<file path="src/rtl/dff_stim_gen.sv">
// rtl/dff_stim_gen.sv - reset-pulse plus LFSR toggle stimulus generator for negedge flops under test
// Optional toggle counter output TOG_CNT enabled by defining DFF_STIM_TOGGLE_COUNT_EN.
module dff_stim_gen #(
    parameter int          WIDTH      = 8,
    parameter int          RST_CYCLES = 4,
    parameter int          RUN_CYCLES = 1024,
    parameter logic [15:0] SEED       = 16'hACE1
) (
    input  logic             CLK,
    input  logic             RST,
    input  logic             START,
    input  logic [1:0]       ACT_SEL,
    output logic [WIDTH-1:0] D_OUT,
    output logic             RSTB_OUT,
    output logic             BUSY,
    output logic             DONE
`ifdef DFF_STIM_TOGGLE_COUNT_EN
    ,
    output logic [31:0]      TOG_CNT
`endif
);

    typedef enum logic [1:0] {S_IDLE, S_RSTP, S_RUN, S_FIN} state_t;

    localparam logic [15:0] SEED_EFF = (SEED == 16'h0000) ? 16'hACE1 : SEED;
    localparam logic [15:0] RST_LOAD = 16'(RST_CYCLES - 1);
    localparam logic [15:0] RUN_LOAD = 16'(RUN_CYCLES - 1);

    state_t           state_q, state_d;
    logic [15:0]      cnt_q, cnt_d;
    logic [1:0]       act_q, act_d;
    logic [15:0]      lfsr_q, lfsr_d;
    logic [WIDTH-1:0] d_out_q, d_out_d;
    logic             rstb_q, rstb_d;
    logic             busy_q, busy_d;
    logic             done_q, done_d;
    logic [WIDTH-1:0] tog_vec;
    logic             enter_rstp;

    // Per-lane toggle mask; lane index wraps mod 16 for the pairwise AND mode
    for (genvar g = 0; g < WIDTH; g++) begin : g_lane
        localparam int LO = (2 * g) % 16;
        localparam int HI = (2 * g + 1) % 16;
        assign tog_vec[g] = (act_q == 2'd0) ? 1'b0 :
                            (act_q == 2'd1) ? (lfsr_q[LO] & lfsr_q[HI]) :
                            (act_q == 2'd2) ? lfsr_q[g] : 1'b1;
    end

    always_comb begin
        state_d = state_q;
        cnt_d   = cnt_q;
        act_d   = act_q;
        case (state_q)
            S_IDLE: begin
                if (START) begin
                    state_d = S_RSTP;
                    cnt_d   = RST_LOAD;
                    act_d   = ACT_SEL;
                end
            end
            S_RSTP: begin
                if (cnt_q == 16'd0) begin
                    state_d = S_RUN;
                    cnt_d   = RUN_LOAD;
                end else begin
                    cnt_d = cnt_q - 16'd1;
                end
            end
            S_RUN: begin
                if (cnt_q == 16'd0) begin
                    state_d = S_FIN;
                end else begin
                    cnt_d = cnt_q - 16'd1;
                end
            end
            default: state_d = S_IDLE;
        endcase
    end

    assign enter_rstp = (state_q == S_IDLE) && (state_d == S_RSTP);

    // Outputs are derived from the next state so every pin changes with the state register
    always_comb begin
        lfsr_d  = lfsr_q;
        d_out_d = d_out_q;
        rstb_d  = 1'b1;
        busy_d  = 1'b0;
        done_d  = 1'b0;
        case (state_d)
            S_RSTP: begin
                rstb_d  = 1'b0;
                busy_d  = 1'b1;
                d_out_d = '0;
                if (enter_rstp) begin
                    lfsr_d = SEED_EFF;
                end
            end
            S_RUN: begin
                busy_d  = 1'b1;
                d_out_d = d_out_q ^ tog_vec;
                lfsr_d  = {lfsr_q[14:0], lfsr_q[15] ^ lfsr_q[13] ^ lfsr_q[12] ^ lfsr_q[10]};
            end
            S_FIN:   done_d = 1'b1;
            default: ;
        endcase
    end

    always_ff @(posedge CLK) begin
        if (RST) begin
            state_q <= S_IDLE;
            cnt_q   <= '0;
            act_q   <= '0;
            lfsr_q  <= SEED_EFF;
            d_out_q <= '0;
            rstb_q  <= 1'b0;
            busy_q  <= 1'b0;
            done_q  <= 1'b0;
        end else begin
            state_q <= state_d;
            cnt_q   <= cnt_d;
            act_q   <= act_d;
            lfsr_q  <= lfsr_d;
            d_out_q <= d_out_d;
            rstb_q  <= rstb_d;
            busy_q  <= busy_d;
            done_q  <= done_d;
        end
    end

    assign D_OUT    = d_out_q;
    assign RSTB_OUT = rstb_q;
    assign BUSY     = busy_q;
    assign DONE     = done_q;

`ifdef DFF_STIM_TOGGLE_COUNT_EN
    logic [31:0] tog_cnt_q, tog_cnt_d;
    logic [32:0] tog_sum;

    assign tog_sum = {1'b0, tog_cnt_q} + 33'($countones(d_out_d ^ d_out_q));

    always_comb begin
        tog_cnt_d = tog_cnt_q;
        if (enter_rstp) begin
            tog_cnt_d = '0;
        end else if (state_d == S_RUN) begin
            tog_cnt_d = tog_sum[32] ? 32'hFFFF_FFFF : tog_sum[31:0];
        end
    end

    always_ff @(posedge CLK) begin
        if (RST) begin
            tog_cnt_q <= '0;
        end else begin
            tog_cnt_q <= tog_cnt_d;
        end
    end

    assign TOG_CNT = tog_cnt_q;
`endif

endmodule

</file>
<file path="config.mk">
export PLATFORM = asap7
export DESIGN_NAME = dff_stim_gen
export DESIGN_NICKNAME = d
export VERILOG_FILES = /design/src/rtl/dff_stim_gen.sv
export SDC_FILE = /design/constraint.sdc
export NUM_CORES = 1
export LEC_CHECK = 0
export ABC_CLOCK_PERIOD_IN_PS = 544
export BUFFER_PORTS_ARGS = -buffer_cell BUFx2_ASAP7_75t_R
export CORE_MARGIN = 0.75
export CORE_UTILIZATION = 59
export CORNER = TC
export DETAILED_ROUTE_END_ITERATION = 8
export PLACE_DENSITY = 0.77
export SLEW_MARGIN = 10
export SYNTH_ARGS = -nofsm -noshare
export SYNTH_HDL_FRONTEND = slang
export SYNTH_SLANG_ARGS = --single-unit
</file>
<file path="constraint.sdc">
# times in ps, capacitances in fF
create_clock -name CLK -period 544 [get_ports CLK]
set_input_delay 27.2 -clock CLK [delete_from_list [all_inputs] [get_ports CLK]]
set_output_delay 27.2 -clock CLK [all_outputs]
set_load 0.5 [all_outputs]
</file>
==> results.tsv, run 1 <==
stage	metric	value	unit
run_status	status	complete, no violations	
timing	slew at the pin with the worst max-slew slack	177.0	ps
floorplan	Die Footprint	89.93	um^2
routing	drt via density	7.443	
timing	setup TNS	0	ps
setup_path	Data arrival, critical path	427	ps
timing	Hold Vio Cnt, Final	0	
place	IO buf count	15	
logic_synthesis	Synth Net Count	288	
floorplan	Core Box Area	62.15	um^2
timing	unrepaired setup endpoints after global routing	no	
routing	DRT M2 WL	264	um
floorplan	Die H	9.483	um
clocking	Root Driver	BUFx2	
clocking	TritonCTS clock tree	done	
setup_path	CP startpoint kind	flop	
power_and_ir_drop	Leak	33.42	nW
clocking	Post-CTS Repair Setup Buffers	0	
power_and_ir_drop	Power Dens Cells	11610	mW/mm^2
routing	Post-DRT Antenna Nets	0	
logic_synthesis	cell accounting for the most synthesized area	DFFHQNx1	
routing	Detailed Routing Iterations Pass 1	4	
timing	Tcrit/Tclk final	0.7090	
logic_synthesis	post-synthesis sequential area ratio	0.3645	
floorplan	I/O pins	16	
finish	share of layout cells above drive strength 1	0.3276	
timing	Final Max Slew Viols	0	
setup_path	Worst Reg-to-Reg Cells	5	
logic_synthesis	largest cells by area after synthesis	DFFHQNx1 (36%), OA211x2 (5.0%), AND2x2 (4.4%)	
logic_synthesis	synthesized area	37.60	um^2
setup_path	Setup CP Type	flop to flop	
logic_synthesis	unique cell type count in the Yosys netlist	32	
timing	hold_ws	11.49	ps
grt	Congestion Overflow GR	0	
setup_path	CP required	585	ps
routing	1st-iter DRT viols	92	
routing	M4 wire len	58	um
grt	GRT Total Usage	0.08593	
job	Max-Cap Viols	0	
clocking	Clock Sinks	47	
timing	worst relative slew slack	0.4469	
finish	Layout area overhead	4.807	%
timing	minimum clock period	385.7	ps
place	Final GP Congestion	0.5501	
floorplan	FP Rows	29	
clocking	htree depth	2	
floorplan	die width	9.483	um
setup_path	Critical Path Sink Type	flop	
logic_synthesis	Ys Warns	1	
floorplan	starting density of the core	0.6050	
grt	vias in the first global route	2181	
setup_path	CP Max Fanout	21	
clocking	worst-case clock buffer depth	2	
place	detailed-placement wirelength estimate	429.7	um
routing	wire per inst	1.727	um
routing	DR DRC count	0	
routing	routed wire length	601	um
routing	routed vias	2590	
clocking	worst-skew pair later-pin latency	56	ps
finish	Fillers	326	
grt	global-route wire length before repair	988	um
grt	pin count of the biggest net entering global routing	26	
worst_hold_path	WHS Path Cells	3	
logic_synthesis	Syn Area/Cell	0.1329	um^2
routing	wire length on M3	270	um
timing	skew final	5.441	ps
logic_synthesis	#FFs+latches synth	47	
power_and_ir_drop	final total power	0.4575	mW
logic_synthesis	Synth Instances	283	
timing	Setup violations, final	0	
clocking	CTS Buf Count	5	
timing	Max Fclk	2593	MHz
worst_hold_path	worst min-delay path class	primary input to flop	
finish	fin nets	294	
clocking	Clk pin slew, worst setup/hold paths	43	ps
finish	antenna diode count	0	
logic_synthesis	area share of the largest cell type after synthesis	0.3645	
power_and_ir_drop	Peak VDD IR	2832	uV
layout by cell type (no fill, tap or decap), types with 3 or more instances in the layout:
master and instances:
NAND2x1 16, AND3x1 8, DFFHQNx1 47, AO21x1 18
OAI21x1 3, OA21x2 16, AND5x1 3, OA211x2 16
INVx1 22, AO32x1 9, AOI22x1 7, XNOR2x2 3
AOI21x1 12, AOI211x1 8, BUFx2 23, AND2x2 19
OR2x2 10, NOR2x1 11, AND4x1 8, OAI22x1 6
OR3x1 13
synthesized netlist by cell type:
cell / number
DFFHQNx1: 47
INVx1: 22
AND2x2: 19
AO21x1: 18
NAND2x1: 16
OA211x2: 16
OA21x2: 16
BUFx2: 13
OR3x1: 13
AOI21x1: 12
NOR2x1: 11
OR2x2: 10
AO32x1: 9
AND3x1: 8
AND4x1: 8
AOI211x1: 8
AOI22x1: 7
OAI22x1: 6
AND5x1: 3
OAI21x1: 3
XNOR2x2: 3
AO31x2: 2
BUFx6f: 2
NOR3x1: 2
XOR2x2: 2
AND4x2: 1
AO221x1: 1
BUFx12f: 1
BUFx3: 1
BUFx4f: 1
NAND3x1: 1
NOR2x2: 1
kinds of logic after synthesis:
family / after synthesis / share of synthesized area
AOI/OAI and AO/OA: 98 / 0.3133
xor gates and xnor gates: 5 / 0.02133
buffers and inverters: 40 / 0.07096
DFF: 47 / 0.3645
and+or+nand+nor: 93 / 0.2299
state kept, by name (all words and copies together), names as in the netlist:
| name | flops |
|---|---|
| RSTB_OUT | 1 |
| D_OUT | 8 |
| state_q | 2 |
| cnt_q | 16 |
| BUSY | 1 |
| act_q | 2 |
| lfsr_q | 16 |
| DONE | 1 |
path summary, 6_finish.rpt:
kind	from	end	slack, ps
setup / recovery	cnt_q[0]$_SDFFE_PP0P_	lfsr_q[3]$_SDFFE_PP0P_	158
hold / removal	ACT_SEL[1]	act_q[1]$_SDFFE_PP0P_	11
setup reg to reg	cnt_q[0]$_SDFFE_PP0P_	lfsr_q[3]$_SDFFE_PP0P_	158
hold reg to reg	lfsr_q[8]$_SDFFE_PP0P_	lfsr_q[8]$_SDFFE_PP0P_	59
area by class of cell:
type	instances	area [um^2]	area share
well taps	58	1.691	0.04292
repair buffers	17	1.239	0.03145
inverters	22	0.9623	0.02442
multi-input cells	196	21.23	0.5387
clock inverters	2	0.1458	0.003700
clock buffers	6	0.4374	0.01110
flip-flops and latches	47	13.71	0.3478
timing repair:
item,CTS,global route
hold buffers,2,0
gates resized for setup,0,0
endpoints found under the hold margin,2,0
worst max-delay path: stages (launching register included):
cell and delay, ps:
DFFHQNx1 87, AND4x1 73, AND4x2 54, NAND2x1 61
AO21x1 66, OAI22x1 23
metrics by stage:
| step | setup WS [ps] | cell area, um^2 | utilization | std cells |
|---|---|---|---|---|
| after global placement | 178.5 | 38.68 | 0.6223 | 338 |
| final | 158.3 | 39.41 | 0.6341 | 348 |
| after detailed placement | 171.2 | 38.68 | 0.6223 | 338 |
| after floorplan | 254.6 | 37.60 | - | 283 |
| after CTS | 161.8 | 39.41 | 0.6341 | 348 |
| after global routing | 144.2 | 39.41 | 0.6341 | 348 |
report_power, final:
group          internal (mW)  switching, mW  total (mW)
combinational          0.110          0.121       0.230
clock                 0.0128         0.0331      0.0459
sequential             0.145         0.0364       0.181
total                  0.267          0.190       0.458
metal layers:
metal | global-route usage | share of wire
M7 | 0 | 0
M5 | 0.02019 | 0.013
M2 | 0.2256 | 0.44
M4 | 0.02622 | 0.097
M6 | 0 | 0
M3 | 0.1493 | 0.45
Note: power is estimated with default switching activity, not from simulation.
==> inputs of run 2 (changes only) <==
ABC_CLOCK_PERIOD_IN_PS = 380   (was 544)
clock period = 380 ps   (was 544 ps; I/O delays follow)
==> run 2 against run 1 <==
Core utilization rose by 1.2 points. Final cell count rose by 2.3%. Clock skew rose by 0.38 ps. Sequential power rose by 40%. Clock-buffer cell count rose by 2. Fmax rose by 16%. Hold slack got worse by 7.0 ps.
==> results.tsv, run 2 (synthesis gave the netlist of run 1 again) <==
stage	metric	value	unit	change
floorplan	Die H	9.483	um	unchanged
timing	Max Fclk	3008	MHz	was 2593 MHz
routing	wire per inst	1.702	um	was 1.727 um
setup_path	reg2reg setup slack	48	ps	was 158 ps
floorplan	die width	9.483	um	unchanged
routing	DRT M2 WL	262	um	was 264 um
timing	setup TNS	0	ps	unchanged
worst_hold_path	WHS Path Cells	3		unchanged
clocking	Clock Sinks	47		unchanged
setup_path	Worst Setup EP	lfsr_q[0]$_SDFFE_PP1P_		was lfsr_q[3]$_SDFFE_PP0P_
power_and_ir_drop	Pint	0.3974	mW	was 0.2674 mW
finish	Post-Layout Cell Count	356		was 348
timing	setup slack after layout	47.58	ps	was 158.3 ps
routing	wire length on M3	281	um	was 270 um
finish	Layout area overhead	6.863	%	was 4.807%
finish	commonest non-fill, non-tap cell in the layout	DFFHQNx1		unchanged
power_and_ir_drop	Comb pwr share	0.516		was 0.504
setup_path	Data arrival, critical path	373	ps	was 427 ps
floorplan	Core Box Area	62.15	um^2	unchanged
clocking	Root Driver	BUFx2		unchanged
routing	1st-iter DRT viols	63		was 92
setup_path	Critical Path Sink Type	flop		unchanged
setup_path	Worst Path Buf+Inv	0		unchanged
finish	share of layout cells above drive strength 1	0.3456		was 0.3276
worst_hold_path	worst min-delay path class	primary input to flop		unchanged
clocking	worst-case clock buffer depth	2		unchanged
place	IO buf count	15		unchanged
job	Max-Cap Viols	0		unchanged
setup_path	critical path depth	5		unchanged
grt	global-route wire length before repair	1011	um	was 988 um
timing	Final Max Slew Viols	0		unchanged
setup_path	worst r2r dst	lfsr_q[0]$_SDFFE_PP1P_		was lfsr_q[3]$_SDFFE_PP0P_
routing	Detailed Routing Iterations Pass 1	3		was 4
power_and_ir_drop	switching power	0.2725	mW	was 0.1901 mW
routing	drt via density	7.250		was 7.443
routing	Post-DRT Antenna Nets	0		unchanged
setup_path	delay-heaviest family, CP	simple AND/OR/NAND/NOR gates		unchanged
place	Final GP Congestion	0.5580		was 0.5501
timing	Setup violations, final	0		unchanged
setup_path	CP startpoint kind	flop		unchanged
clocking	Clk pin slew, worst setup/hold paths	40	ps	was 43 ps
place	detailed-placement wirelength estimate	455.4	um	was 429.7 um
timing	slew at the pin with the worst max-slew slack	90.14	ps	was 177.0 ps
power_and_ir_drop	Sw Ratio	0.4068		was 0.4156
finish	final instance area	40.18	um^2	was 39.41 um^2
timing	minimum clock period	332.4	ps	was 385.7 ps
grt	GRT Total Usage	0.08746		was 0.08593
setup_path	Setup CP Type	flop to flop		unchanged
grt	pin count of the biggest net entering global routing	20		was 26
floorplan	Die Footprint	89.93	um^2	unchanged
timing	Tcrit/Tclk final	0.8748		was 0.7090
clocking	TritonCTS clock tree	done		unchanged
power_and_ir_drop	Leak	34.53	nW	was 33.42 nW
timing	skew final	5.822	ps	was 5.441 ps
floorplan	starting density of the core	0.6050		unchanged
finish	most frequent cells in the layout	DFFHQNx1 (47), BUFx2 (24), INVx1 (22)		was DFFHQNx1 (47), BUFx2 (23), INVx1 (22)
routing	routed vias	2581		was 2590
setup_path	Worst Reg-to-Reg Cells	5		unchanged
clocking	htree depth	2		unchanged
power_and_ir_drop	Peak VDD IR	5063	uV	was 2832 uV
finish	antenna diode count	0		unchanged
floorplan	I/O pins	16		unchanged
place	dpl cell area	39.29	um^2	was 38.68 um^2
routing	routed wire length	606	um	was 601 um
setup_path	Slowest cell on crit path	DFFHQNx1		unchanged
clocking	worst-skew pair later-pin latency	56	ps	about the same
grt	vias in the first global route	2340		was 2181
setup_path	CP required	420	ps	was 585 ps
place	Inst Count DP	345		was 338
setup_path	CP Max Fanout	19		was 21
power_and_ir_drop	Seq pwr share	0.379		was 0.396
clocking	CTS Buf Count	5		unchanged
setup_path	worst r2r src	cnt_q[1]$_SDFFE_PP0P_		was cnt_q[0]$_SDFFE_PP0P_
setup_path	CP Cell Sequence	AND4x1, AND4x2, OR2x2, AOI21x1, AOI22x1		was AND4x1, AND4x2, NAND2x1, AO21x1, OAI22x1
setup_path	Critical Path Source	cnt_q[1]$_SDFFE_PP0P_		was cnt_q[0]$_SDFFE_PP0P_
floorplan	FP Rows	29		unchanged
setup_path	slowest cell delay on critical path	79	ps	was 87 ps
finish	fin nets	302		was 294
power_and_ir_drop	clock network power share	0.105		was 0.100
power_and_ir_drop	Power Dens Cells	16670	mW/mm^2	was 11610 mW/mm^2
timing	Hold Vio Cnt, Final	0		unchanged
clocking	Post-CTS Repair Setup Buffers	0		unchanged
grt	Congestion Overflow GR	0		unchanged
power_and_ir_drop	final total power	0.6700	mW	was 0.4575 mW
routing	DR DRC count	0		unchanged
routing	M4 wire len	51	um	was 58 um
timing	unrepaired setup endpoints after global routing	no		unchanged
place	pre-CTS setup slack	60.84	ps	was 171.2 ps
timing	worst relative slew slack	0.7183		was 0.4469
run_status	status	complete, no violations		unchanged
run 2: cell count changes in the layout (fill, tap and decap cells not counted):
cell	change
BUFx2	+1
BUFx3	+7
BUFx4f	+2
INVx3	-2
run 2: area by class of cell:
| cell class | count | area (um^2) |
|---|---|---|
| Inverter | 22 | 0.9623 |
| Fill cell | 357 | 21.97 |
| Multi-Input combinational cell | 196 | 21.23 |
| Tap cell | 58 | 1.691 |
| Timing Repair Buffer | 25 | 1.925 |
| Clock buffer | 8 | 0.6707 |
| Sequential cell | 47 | 13.71 |
run 2: timing repair:
| item | in CTS | in global routing |
|---|---|---|
| gates resized for setup | 0 | 0 |
| hold endpoints to repair | 6 | 0 |
| hold buffers | 3 | 0 |
run 2: metrics by stage:
step	hold WS, ps	util
2_1_floorplan	38.40	-
3_3_place_gp	55.01	0.6322
3_5_place_dp	54.98	0.6322
4_1_cts	2.957	0.6465
5_1_grt	0.6955	0.6465
6_report	4.497	0.6465
run 2: worst reg2reg max path, stage delays in order (launching register included):
cell	delay [ps]
DFFHQNx1	79
AND4x1	55
AND4x2	51
OR2x2	53
AOI21x1	52
AOI22x1	27
run 2: power by group through the flow:
stage | clock network (mW) | registers (mW) | logic, mW
4_1_cts | 0.0715 | 0.254 | 0.345
3_5_place_dp | 0 | 0.261 | 0.343
5_1_grt | 0.0761 | 0.257 | 0.363
2_1_floorplan | 0 | 0.249 | 0.328
6_report | 0.0703 | 0.254 | 0.346
3_3_place_gp | 0 | 0.261 | 0.340
run 2: worst min-delay path by stage:
stage | from | endpoint | slack [ps]
global placement | ACT_SEL[1] | act_q[1]$_SDFFE_PP0P_ | 55
CTS | ACT_SEL[0] | act_q[0]$_SDFFE_PP0P_ | 3
global route | ACT_SEL[0] | act_q[0]$_SDFFE_PP0P_ | 0.7
floorplan | ACT_SEL[0] | act_q[0]$_SDFFE_PP0P_ | 38
detailed placement | ACT_SEL[0] | act_q[0]$_SDFFE_PP0P_ | 55
finish | ACT_SEL[0] | act_q[0]$_SDFFE_PP0P_ | 4
run 2: metal layers:
| metal | part of all wire | global-route usage | vias up |
|---|---|---|---|
| M1 | - | - | 1044 |
| M5 | 0.018 | 0.02163 | 0 |
| M2 | 0.43 | 0.2135 | 1406 |
| M4 | 0.084 | 0.03036 | 16 |
| M7 | 0 | 0 | - |
| M6 | 0 | 0 | 0 |
| M3 | 0.46 | 0.1629 | 115 |
